File: config.mk
export PLATFORM = asap7
export DESIGN_NAME = vga_sprite_compositor
export DESIGN_NICKNAME = d
export VERILOG_FILES = /design/src/rtl/vga_sprite_compositor.sv
export SDC_FILE = /design/constraint.sdc
export NUM_CORES = 1
export LEC_CHECK = 0
export ABC_AREA = 1
export BUFFER_PORTS_ARGS = -buffer_cell BUFx2_ASAP7_75t_R
export CORE_MARGIN = 1
export CORE_UTILIZATION = 60
export CORNER = TC
export CTS_CLUSTER_DIAMETER = 40
export DETAILED_ROUTE_END_ITERATION = 7
export PLACE_DENSITY = 0.87
export SYNTH_ARGS = -nofsm -noshare
export SYNTH_HDL_FRONTEND = slang
export SYNTH_SLANG_ARGS = --single-unit
File: constraint.sdc
# times in ps, capacitances in fF
create_clock -name iVGA_CLK -period 535 [get_ports iVGA_CLK]
set_input_delay 80.25 -clock iVGA_CLK [delete_from_list [all_inputs] [get_ports iVGA_CLK]]
set_output_delay 80.25 -clock iVGA_CLK [all_outputs]
set_load 2 [all_outputs]
File: src/rtl/vga_sprite_compositor.sv
// Composites N_SPRITE rectangular sprites over a selectable background for VGA output.
// Two-stage pixel pipeline with per-sprite flash timers and a per-frame collision mask against sprite 0.
module vga_sprite_compositor #(
    parameter int N_SPRITE     = 4,
    parameter int CW           = 10,
    parameter int COORD_W      = 10,
    parameter int FLASH_FRAMES = 16,
    parameter int BG_R         = 8,
    parameter int BG_G         = 8,
    parameter int BG_B         = 8,
    parameter int CHECK_SHIFT  = 5,
    localparam int IDW         = (N_SPRITE > 1) ? $clog2(N_SPRITE) : 1
) (
    input  logic                         iVGA_CLK,
    input  logic                         iRST_n,
    input  logic [COORD_W-1:0]           iVGA_X,
    input  logic [COORD_W-1:0]           iVGA_Y,
    input  logic [N_SPRITE*COORD_W-1:0]  iSprite_x,
    input  logic [N_SPRITE*COORD_W-1:0]  iSprite_y,
    input  logic [N_SPRITE*COORD_W-1:0]  iSprite_hw,
    input  logic [N_SPRITE*COORD_W-1:0]  iSprite_hh,
    input  logic [N_SPRITE*3*CW-1:0]     iSprite_rgb,
    input  logic [N_SPRITE-1:0]          iSprite_en,
    input  logic [N_SPRITE-1:0]          iFlash,
    input  logic [1:0]                   iBg_mode,
    output logic [CW-1:0]                oRed,
    output logic [CW-1:0]                oGreen,
    output logic [CW-1:0]                oBlue,
    output logic                         oSprite_hit,
    output logic [IDW-1:0]               oSprite_id,
    output logic [N_SPRITE-1:0]          oCollide
);
    localparam int SW = 3 * CW;
    localparam int GW = (CW < COORD_W) ? CW : COORD_W;
    localparam logic [CW-1:0] BGR = CW'(BG_R);
    localparam logic [CW-1:0] BGG = CW'(BG_G);
    localparam logic [CW-1:0] BGB = CW'(BG_B);

    logic [N_SPRITE-1:0] insideC, s1Inside, overlap, acc, flashOn;
    logic [SW-1:0]       bgC, s1Bg, winRgb, sprRgb;
    logic                winHit, prevZero, atZero, fs;
    logic [IDW-1:0]      winId;
    logic [7:0]          flashCnt [N_SPRITE];
    logic [COORD_W:0]    px, py, sx, sy, shw, shh;
    int unsigned         idx;

    assign atZero = (iVGA_X == '0) && (iVGA_Y == '0);
    assign fs     = atZero && !prevZero;

    // One extra bit of headroom so sprites near the origin clip instead of wrapping.
    always_comb begin
        insideC = '0;
        px  = {1'b0, iVGA_X};
        py  = {1'b0, iVGA_Y};
        sx  = '0;
        sy  = '0;
        shw = '0;
        shh = '0;
        for (int unsigned i = 0; i < N_SPRITE; i++) begin
            sx  = {1'b0, iSprite_x[i*COORD_W +: COORD_W]};
            sy  = {1'b0, iSprite_y[i*COORD_W +: COORD_W]};
            shw = {1'b0, iSprite_hw[i*COORD_W +: COORD_W]};
            shh = {1'b0, iSprite_hh[i*COORD_W +: COORD_W]};
            insideC[i] = iSprite_en[i] & (px + shw >= sx) & (px <= sx + shw)
                                       & (py + shh >= sy) & (py <= sy + shh);
        end
    end

    always_comb begin
        bgC = '0;
        case (iBg_mode)
            2'd0: bgC = {BGR, BGG, BGB};
            2'd1: bgC = (iVGA_X[CHECK_SHIFT] ^ iVGA_Y[CHECK_SHIFT]) ?
                        {BGR >> 1, BGG >> 1, BGB >> 1} : {BGR, BGG, BGB};
            2'd2: bgC[2*CW +: GW] = iVGA_X[COORD_W-1 -: GW];
            default: bgC = '0;
        endcase
    end

    always_comb begin
        overlap = '0;
        flashOn = '0;
        for (int unsigned i = 0; i < N_SPRITE; i++) begin
            if (i != 0) overlap[i] = s1Inside[0] & s1Inside[i];
            flashOn[i] = (flashCnt[i] != '0) && flashCnt[i][0];
        end
    end

    // Scanning from the highest index down lets the lowest index overwrite last and win.
    always_comb begin
        winHit = 1'b0;
        winId  = '0;
        winRgb = s1Bg;
        sprRgb = '0;
        idx    = 0;
        for (int unsigned k = 0; k < N_SPRITE; k++) begin
            idx = N_SPRITE - 1 - k;
            if (s1Inside[idx]) begin
                winHit = 1'b1;
                winId  = IDW'(idx);
                sprRgb = iSprite_rgb[idx*SW +: SW];
                winRgb = flashOn[idx] ? ~sprRgb : sprRgb;
            end
        end
    end

    always_ff @(posedge iVGA_CLK or negedge iRST_n) begin
        if (!iRST_n) begin
            s1Inside    <= '0;
            s1Bg        <= '0;
            prevZero    <= 1'b0;
            oRed        <= '0;
            oGreen      <= '0;
            oBlue       <= '0;
            oSprite_hit <= 1'b0;
            oSprite_id  <= '0;
            acc         <= '0;
            oCollide    <= '0;
            for (int unsigned i = 0; i < N_SPRITE; i++) flashCnt[i] <= '0;
        end else begin
            s1Inside    <= insideC;
            s1Bg        <= bgC;
            prevZero    <= atZero;
            {oRed, oGreen, oBlue} <= winRgb;
            oSprite_hit <= winHit;
            oSprite_id  <= winId;
            // On frame start the current overlap seeds the new accumulator so no pixel is dropped.
            if (fs) begin
                oCollide <= acc;
                acc      <= overlap;
            end else begin
                acc <= acc | overlap;
            end
            for (int unsigned i = 0; i < N_SPRITE; i++) begin
                if (iFlash[i])
                    flashCnt[i] <= 8'(FLASH_FRAMES);
                else if (fs && flashCnt[i] != '0)
                    flashCnt[i] <= flashCnt[i] - 8'd1;
            end
        end
    end
endmodule
==> flow_summary.yaml, run 1 <==
pwr:
  p_int_mw: 0.687
  pwr-share-seq: 0.154
  p_per_area_nw_per_um2: 4060
  max-vdd-ir-drop_mv: 2.20
  combPwrFrac: 0.728
  power_frac_clock: 0.118
  p_switching_mw: 0.652
  p_leak_nw: 232
  switching_share: 0.487
clock_tree:
  cts_htree_levels: 3
  clkTransAtPathRegs_ps: 19
  cts_resized: 0
  root_buffer: "BUFx8"
  clock_latency_ps: 58
  cts_tree: "done"
  postCtsSetupBuffers: 0
  postCtsHoldBufs: 0
  clock_path_buffers: 2
  clock_sinks: 88
  cts_buffers: 9
drt:
  wirelength_m2_um: 2090
  detail_route.wl_per_cell_um: 2.03
  first_pass_iters: 6
  drc: 0
  vias: 23529
  wl_um: 6610
  first_iter_violations: 352
  wl_m3_um: 3370
  antenna_left: 0
  highest_layer: "M6"
  drt-vias-per-instance: 7.22
  wl_m4_um: 867
layout:
  diodes: 0
  nets: 3429
  drive_above_1_share: 0.321
  areaGrowthSynthToFinish_pct: 10.2
synth:
  synthSimpleGateAreaFrac: 0.312
  synthFlopType: "DFFASRHQNx1"
  ys_seq_area_frac: 0.111
  synth-compound-area-share: 0.299
  async_reset_ff_frac: 1.00
  synth_xor_area_frac: 0.157
  synthAdderAreaFrac: 0.0289
  ys_types: 45
  synth_comb_area_leader: "simple AND/OR/NAND/NOR gates"
  synth.top_cell.area_share: 0.119
  synth_commonest_cells: "391 x INVx1, 325 x NAND2x1, 280 x NOR2x1"
  synthCells: 2721
  yosysWarnings: 1
  synthTopCellsByArea: "XOR2x2 12%, DFFASRHQNx1 11%, OAI21x1 9.5%"
  yosys_register_bits: 88
  synth_top_cell_by_area: "XOR2x2"
  syn-cell-area_um2: 299
  synth_area_per_cell_um2: 0.110
  yosysMostFrequentCell: "INVx1"
sta:
  period_share: 0.841
  fmax_ghz: 2.22
  hold_violations: 0
  rsz0062_at_grt: "no"
  fin_crit_ps: 450
  slew_headroom: 0.251
  slew_violations: 0
  setup_slack_ps: 85.2
  setup_viol: 0
  fin_setup_tns_ps: 0
  worst_pin_slew_ps: 240
  fin_skew_ps: 4.99
place:
  place_ws_ps: 25.1
  gp_congestion: 0.609
  port_buffers: 347
  dp_hpwl_um: 5750
setup_path:
  crit_path_max_incr_delay_ps: 60
  reg2reg_depth: 8
  cp-startpoint: "iSprite_hh[31]"
  cp.depth: 18
  slowest_stage: "FAx1"
  worstSetupStartpointType: "input port"
  r2r_end: "flashCnt[14]$_DFFE_PN0P_"
  critical-path-top-delay-family: "compound AO/OA/AOI/OAI gates"
  worst_ep_required_time_ps: 573
  crit_top_cell: "OAI21x1"
  critPathCapture: "s1Inside[3]$_DFF_PN0_"
  crit_type: "in2reg"
  end_kind: "flip-flop"
  arrival_ps: 488
  rr_startpoint: "flashCnt[8]$_DFFE_PN0P_"
  crit_chain: "BUFx2 > INVx1 > FAx1 > INVx1 > AO22x1 > OAI21x1 > INVx1 > FAx1 > XNOR2x2 > AND3x1 > NAND2x1 > OAI21x1 > OAI21x1 > NOR2x1 > OAI21x1 > OAI21x1 > AOI21x1 > NOR3x1"
  cp_num_buf_inv: 4
  r2r_setup_slack_ps: 151
  cp_max_fo: 4
job:
  cap_viol_max_count: 0
floorplanning:
  die_x_um: 24.3
  rows: 82
  initial_utilization: 0.606
  die_y_um: 24.3
  ios: 349
  core_area_um2: 494
  dieArea_um2: 592
grt:
  grt_pass1_vias: 23033
  overflow: 0
  grt_max_degree: 60
  grtUsageTotal: 0.136
  grt_pass1_wl_um: 10600
min_path:
  hp-class: "in2reg"
status:
  status: "complete, no violations"
## power groups by stage
stage	Sequential, mW	Combinational, mW	Clock, mW
floorplan	0.209	0.809	0
global placement	0.210	0.954	0
detailed placement	0.211	0.972	0
CTS	0.206	0.974	0.159
global route	0.208	1.02	0.165
finish	0.206	0.974	0.159
## layout make-up
type / count / area [µm²]
fill: 2563 / 164
clock inverter: 7 / 1.55
tap: 164 / 4.78
inverter: 410 / 18.4
multi-input combinational: 2117 / 238
timing repair buffer: 377 / 28.1
sequential: 88 / 33.4
clock buffer: 9 / 1.57
tie: 89 / 3.89
## worst min path at each step
| stage | endpoint | startpoint | depth (start not counted) |
|---|---|---|---|
| 2_1_floorplan | flashCnt[7]$_DFFE_PN0P_ | flashCnt[7]$_DFFE_PN0P_ | 1 |
| 3_3_place_gp | flashCnt[7]$_DFFE_PN0P_ | flashCnt[7]$_DFFE_PN0P_ | 1 |
| 3_5_place_dp | flashCnt[7]$_DFFE_PN0P_ | flashCnt[7]$_DFFE_PN0P_ | 1 |
| 4_1_cts | s1Bg[22]$_DFF_PN0_ | iBg_mode[1] | 2 |
| 5_1_grt | s1Bg[22]$_DFF_PN0_ | iBg_mode[1] | 2 |
| 6_report | s1Bg[22]$_DFF_PN0_ | iBg_mode[1] | 2 |
## per-layer routing
layer,vias to the layer above,GRT usage
M6,0,0
M5,4,0.0342
M3,1464,0.297
M4,224,0.0321
M2,12464,0.292
M7,-,0
M1,9373,-
## state kept, by name (all words and copies together) (netlist names)
signal       flops
flashCnt        32
oSprite_id       2
s1Bg            12
oCollide         3
acc              3
oSprite_hit      1
s1Inside         4
oRed            10
oBlue           10
prevZero         1
oGreen          10
## cell families after synthesis
group,Yosys count
flip-flops,88
buffers and inverters,514
adder cells (fa/ha/maj),52
AND/OR/NAND/NOR,976
other,2
AO/OA/AOI/OAI,797
XOR/XNOR,292
## metrics by stage
step / hold WS (ps) / power (mW) / util / cell area, µm² / cells
CTS: 36.3 / 1.34 / 0.668 / 330 / 3261
finish: 37.9 / 1.34 / 0.668 / 330 / 3261
detailed placement: 57.8 / 1.18 / 0.662 / 327 / 3245
global route: 35.7 / 1.39 / 0.668 / 330 / 3261
global placement: 56.5 / 1.16 / 0.662 / 327 / 3245
floorplan: 54.1 / 1.02 / - / 303 / 2808
## layout by cell type, fill, tap and decap left out, types with 29 or more instances in the layout
cell         instances
AND2x2             146
AND3x1              43
AO21x1             175
AOI21x1            219
BUFx2              346
BUFx3               29
DFFASRHQNx1         88
INVx1              389
NAND2x1            325
NAND3x1             62
NOR2x1             280
NOR3x1              32
OA21x2              72
OAI21x1            244
OAI22x1             34
OR3x1               31
TIEHIx1             88
XNOR2x2             63
XOR2x2             223
(Power assumes the default switching activity.)
==> run 2: changes to the inputs <==
- ABC_AREA: 1 -> 0
- CORE_UTILIZATION: 60 -> 53
- PLACE_DENSITY: 0.87 -> 0.82
- clock period: 535 -> 390 ps (I/O delays scaled with it)
==> run 2 against run 1 <==
Effect of this change:
- the run now ends with negative setup slack unresolved
- global-route usage is 0.60 points lower
- first-iteration DRC count is 64% higher
- critical endpoint unchanged
- area after synthesis is 15% lower
- clock power is 34% higher
==> flow_summary.yaml, run 2 <==
drt:
  vias: 21184
  detail_route.wl_per_cell_um: 2.25
  first_pass_iters: 5
  drt-vias-per-instance: 7.58
  drc: 0
  wl_um: 6280
  antenna_left: 0
  first_iter_violations: 576
layout:
  drive_above_1_share: 0.649
  nFillCells: 2246
  diodes: 0
  regMostFlops: "flashCnt"
  post-route-cell-area_um2: 314
  nets: 2965
  final_cell_mix: "332 x BUFx2, 325 x BUFx3, 263 x XNOR2x2, 156 x INVx1, 155 x MAJx2"
  areaGrowthSynthToFinish_pct: 23.3
  layout_commonest_cell: "BUFx2"
  reg.largest.list: "flashCnt (32), s1Bg (12)"
  largest_reg_flops: 32
synth:
  async_reset_ff_frac: 1.00
  ys_seq_area_frac: 0.131
  syn-cell-area_um2: 254
  synthFlopType: "DFFASRHQNx1"
  synthTopCellsByArea: "XNOR2x2 17%, DFFASRHQNx1 13%, XOR2x2 9.5%"
  ys_types: 54
  synthCells: 1997
  synth.top_cell.area_share: 0.166
  yosysWarnings: 1
  synth_commonest_cells: "263 x XNOR2x2, 168 x INVx1, 155 x MAJx2"
  synth_top_cell_by_area: "XNOR2x2"
  synth_area_per_cell_um2: 0.127
  yosys_register_bits: 88
  yosysMostFrequentCell: "XNOR2x2"
grt:
  grt_pass1_vias: 20138
  overflow: 0
  use_m4: 0.0390
  grt_max_degree: 89
  grt_pass1_wl_um: 9710
  gr-max-usage-layer: "M3"
  gr-usage-m3: 0.281
  use_m2: 0.276
  grtUsageTotal: 0.130
floorplanning:
  initial_utilization: 0.538
  die_x_um: 23.9
  core_area_um2: 472
  ios: 349
  die_y_um: 23.9
  dieArea_um2: 571
  rows: 80
setup_path:
  cp-startpoint: "iVGA_Y[0]"
  arrival_ps: 468
  end_kind: "flip-flop"
  crit_type: "in2reg"
  r2r_end: "oGreen[4]$_DFF_PN0_"
  critPathCapture: "s1Inside[3]$_DFF_PN0_"
  rr_startpoint: "s1Inside[2]$_DFF_PN0_"
  worstSetupStartpointType: "input port"
  r2r_setup_slack_ps: 87
  worst_ep_required_time_ps: 428
  cp_max_fo: 4
  reg2reg_depth: 6
place:
  dp_hpwl_um: 5290
  port_buffers: 347
  place_area_um2: 307
  gp_congestion: 0.575
clock_tree:
  clock_latency_ps: 57
  cts_htree_levels: 3
  cts_tree: "done"
  root_buffer: "BUFx8"
  cts_buffers: 9
  clkTransAtPathRegs_ps: 24
  clock_sinks: 88
  clock_path_buffers: 2
sta:
  fin_setup_tns_ps: -106
  rsz0062_at_grt: "yes"
  setup_viol: 4
  period_share: 1.10
  worst_pin_slew_ps: 201
  fin_crit_ps: 429
  fmax_ghz: 2.33
  setup_slack_ps: -39.3
  fin_skew_ps: 4.61
  slew_headroom: 0.372
  slew_violations: 0
  hold_violations: 0
pwr:
  p_leak_nw: 246
  p_per_area_nw_per_um2: 5810
  max-vdd-ir-drop_mv: 5.35
status:
  status: "finished with violations"
  violations: "negative setup slack"
job:
  cap_viol_max_count: 0
min_path:
  hp-class: "in2async"
[run 2: metrics by stage]
stage,utilization,total power [mW],hold slack [ps],worst slack (ps),cells
after floorplan,-,1.28,37.3,-91.3,2084
after CTS,0.663,1.82,7.87,-34.3,2789
after global placement,0.651,1.57,60.2,-112,2767
after detailed placement,0.651,1.60,60.3,-114,2767
after global routing,0.664,1.88,7.58,-42.9,2793
final,0.664,1.82,7.46,-39.3,2793
[run 2: per-layer routing]
metal | up-vias | wire length (µm)
M6 | 0 | 0
M7 | - | 0
M2 | 11564 | 2030
M5 | 0 | 242
M1 | 8088 | -
M3 | 1344 | 3170
M4 | 188 | 835
[run 2: worst min path at each step]
stage / from / endpoint / cells after the start
2_1_floorplan: iRST_n / acc[1]$_DFF_PN0_ / 0
3_3_place_gp: acc[3]$_DFF_PN0_ / acc[3]$_DFF_PN0_ / 1
3_5_place_dp: acc[1]$_DFF_PN0_ / acc[1]$_DFF_PN0_ / 1
4_1_cts: iFlash[0] / flashCnt[30]$_DFFE_PN0P_ / 2
5_1_grt: iFlash[0] / flashCnt[30]$_DFFE_PN0P_ / 2
6_report: iRST_n / oBlue[6]$_DFF_PN0_ / 2
[run 2: timing repair]
item	in CTS	in global routing
setup buffers	6	4
pin swaps	63	38
gates resized for setup	59	8
setup endpoints to repair	4	4
hold buffers	0	0
[run 2: logic make-up (layout without fill, tap and decap cells)]
kind of cell               Yosys count  in the layout  share of synthesized area
other                                2             89                   0.000344
xor gates and xnor gates           423            423                      0.267
and+or+nand+nor                    430            430                      0.157
AOI/OAI and AO/OA                  535            535                      0.262
DFF                                 88             88                      0.131
buffers and inverters              338            887                     0.0808
adders and majority gates          181            181                      0.101
[run 2: where the power goes]
group          total [mW]  leakage, nW  switching, mW  internal [mW]
sequential          0.294         13.9         0.0229          0.271
clock               0.213         3.29          0.120         0.0932
combinational        1.31          228          0.563          0.751
[run 2: cell type report]
cell class	count	area, µm²	share of cell area
Multi-Input combinational cell	1569	201	0.641
Timing Repair Buffer	703	60.1	0.192
Sequential cell	88	33.4	0.106
Inverter	168	7.61	0.0243
Tap cell	160	4.67	0.0149
Tie cell	89	3.89	0.0124
Clock buffer	9	1.57	0.00502
Clock inverter	7	1.46	0.00465
[run 2: worst max-delay path: stages]
cell and delay, ps:
BUFx12f 14, OA211x2 38, OA21x2 25, AO21x1 26, FAx1 50, BUFx3 26
XOR2x2 32, OA21x2 22, AO31x2 20, MAJx2 22, MAJx2 22, MAJx2 22
AO221x1 27, AND3x1 25, AND4x2 35
==> run 3: changes to the inputs <==
- CORE_ASPECT_RATIO: default -> 1.75
==> run 3 against run 2 <==
Effect of this change:
- the flow still finishes with violations (negative setup slack)
- critical path depth stayed put
- worst setup slack got worse by 3.5 ps
- clock skew decreased by 0.19 ps
- largest power group unchanged
- global-route usage fell by 0.051 points
- sequential power about the same
- largest cell class unchanged
==> flow_summary.yaml, run 3 (synthesis gave the netlist of run 2 again) <==
status:
  status: "finished with violations"
  violations: "negative setup slack"
layout:
  nFillCells: 2345
  diodes: 0
  areaGrowthSynthToFinish_pct: 24.3
  largest_reg_flops: 32
  nets: 2976
  reg.largest.list: "flashCnt (32), s1Bg (12)"
  drive_above_1_share: 0.650
  regMostFlops: "flashCnt"
  final_cell_mix: "341 x BUFx3, 333 x BUFx2, 263 x XNOR2x2, 158 x INVx1, 155 x MAJx2"
  post-route-cell-area_um2: 316
  layout_commonest_cell: "BUFx3"
drt:
  detail_route.wl_per_cell_um: 2.20
  highest_layer: "M5"
  first_iter_violations: 516
  drt-vias-per-instance: 7.33
  antenna_left: 0
  wirelength_m2_um: 1980
  wl_um: 6280
  vias: 20955
  wl_m4_um: 680
  wl_m3_um: 3460
  drc: 0
  first_pass_iters: 4
sta:
  period_share: 1.11
  fmax_ghz: 2.31
  hold_slack_ps: 11.2
  fin_skew_ps: 4.42
  rsz0062_at_grt: "yes"
  setup_viol: 4
  fin_crit_ps: 433
  fin_setup_tns_ps: -92.2
  hold_violations: 0
  slew_violations: 0
  setup_slack_ps: -42.8
  slew_headroom: 0.432
  worst_pin_slew_ps: 182
floorplanning:
  core_area_um2: 477
  dieArea_um2: 575
  die_x_um: 18.6
  rows: 107
  die_y_um: 31.0
  initial_utilization: 0.533
  ios: 349
place:
  dp_hpwl_um: 5400
  place_area_um2: 309
  port_buffers: 347
  gp_congestion: 0.582
  place_ws_ps: -115
grt:
  grt_pass1_vias: 20159
  grt_pass1_wl_um: 9800
  grtUsageTotal: 0.129
  grt_max_degree: 39
  overflow: 0
pwr:
  pwr-share-seq: 0.162
  combPwrFrac: 0.722
  p_int_mw: 1.12
  max-vdd-ir-drop_mv: 7.07
  p_leak_nw: 246
  p_per_area_nw_per_um2: 5770
  p_switching_mw: 0.706
  power_frac_clock: 0.116
  switching_share: 0.387
  power_mw: 1.83
setup_path:
  crit_type: "in2reg"
  cp-startpoint: "iVGA_Y[0]"
  slowest_stage: "FAx1"
  cp_max_fo: 4
  critical-path-top-delay-family: "compound AO/OA/AOI/OAI gates"
  cp_num_buf_inv: 2
  crit_top_cell: "MAJx2"
  crit_path_max_incr_delay_ps: 53
  end_kind: "flip-flop"
  worstSetupStartpointType: "input port"
  crit_chain: "BUFx12f > OA211x2 > OA21x2 > AO21x1 > FAx1 > BUFx3 > XOR2x2 > OA21x2 > AO31x2 > MAJx2 > MAJx2 > MAJx2 > AO221x1 > AND3x1 > AND4x2"
  rr_startpoint: "flashCnt[26]$_DFFE_PN0P_"
  arrival_ps: 471
  worst_ep_required_time_ps: 428
clock_tree:
  clkTransAtPathRegs_ps: 21
  clock_sinks: 88
  postCtsHoldBufs: 0
  cts_tree: "done"
  clock_path_buffers: 2
  cts_buffers: 9
  root_buffer: "BUFx8"
  clock_latency_ps: 58
  cts_htree_levels: 3
job:
  cap_viol_max_count: 0
min_path:
  hp-class: "in2async"
==> run 3: power by group through the flow <==
stage               Clock (mW)  Sequential [mW]  Combinational (mW)
CTS                      0.215            0.295                1.31
floorplan                    0            0.291               0.989
global placement             0            0.300                1.28
global route             0.223            0.298                1.37
finish                   0.212            0.295                1.32
detailed placement           0            0.301                1.30
==> run 3: metal layers <==
metal | vias up | track usage
M1 | 8108 | -
M2 | 11564 | 0.257
M3 | 1158 | 0.303
M4 | 125 | 0.0344
M5 | 0 | 0.0242
M6 | 0 | 0
M7 | - | 0
==> run 3: metrics by stage <==
step / util / std cells
3_5_place_dp: 0.647 / 2827
2_1_floorplan: - / 2084
6_report: 0.662 / 2858
4_1_cts: 0.661 / 2854
5_1_grt: 0.662 / 2858
3_3_place_gp: 0.647 / 2827
==> run 3: repair_timing <==
item	in CTS	in global routing
setup endpoints to repair	4	4
setup buffers	11	4
pin swaps	61	39
resized for setup	61	10
==> run 3: cell type report <==
cell class	instances	area (µm²)	share of cell area
Timing Repair Buffer	714	61.0	0.193
Clock buffer	9	1.57	0.00498
Multi-Input combinational cell	1569	201	0.635
Inverter	168	7.58	0.0240
Tap cell	214	6.24	0.0197
Clock inverter	7	1.68	0.00530
Sequential cell	88	33.4	0.106
Tie cell	89	3.89	0.0123
==> run 3: worst register-to-register path, delay by kind of cell, from the launching register on <==
| family | cells | stage delay (ps) |
|---|---|---|
| flip-flops | 1 | 73 |
| buffers and inverters | 1 | 12 |
| AO/OA/AOI/OAI | 1 | 32 |
| AND/OR/NAND/NOR | 5 | 137 |
| XOR/XNOR | 1 | 28 |
==> run 3: final timing paths <==
path	end	slack, ps	cells after the start
worst max-delay path	s1Inside[3]$_DFF_PN0_	-43	15
worst min-delay path	oRed[6]$_DFF_PN0_	11	1
min in group iVGA_CLK	flashCnt[14]$_DFFE_PN0P_	12	2
worst max register to register	flashCnt[29]$_DFFE_PN0P_	90	8
max in group asynchronous	oBlue[3]$_DFF_PN0_	274	2
worst min register to register	acc[3]$_DFF_PN0_	61	1
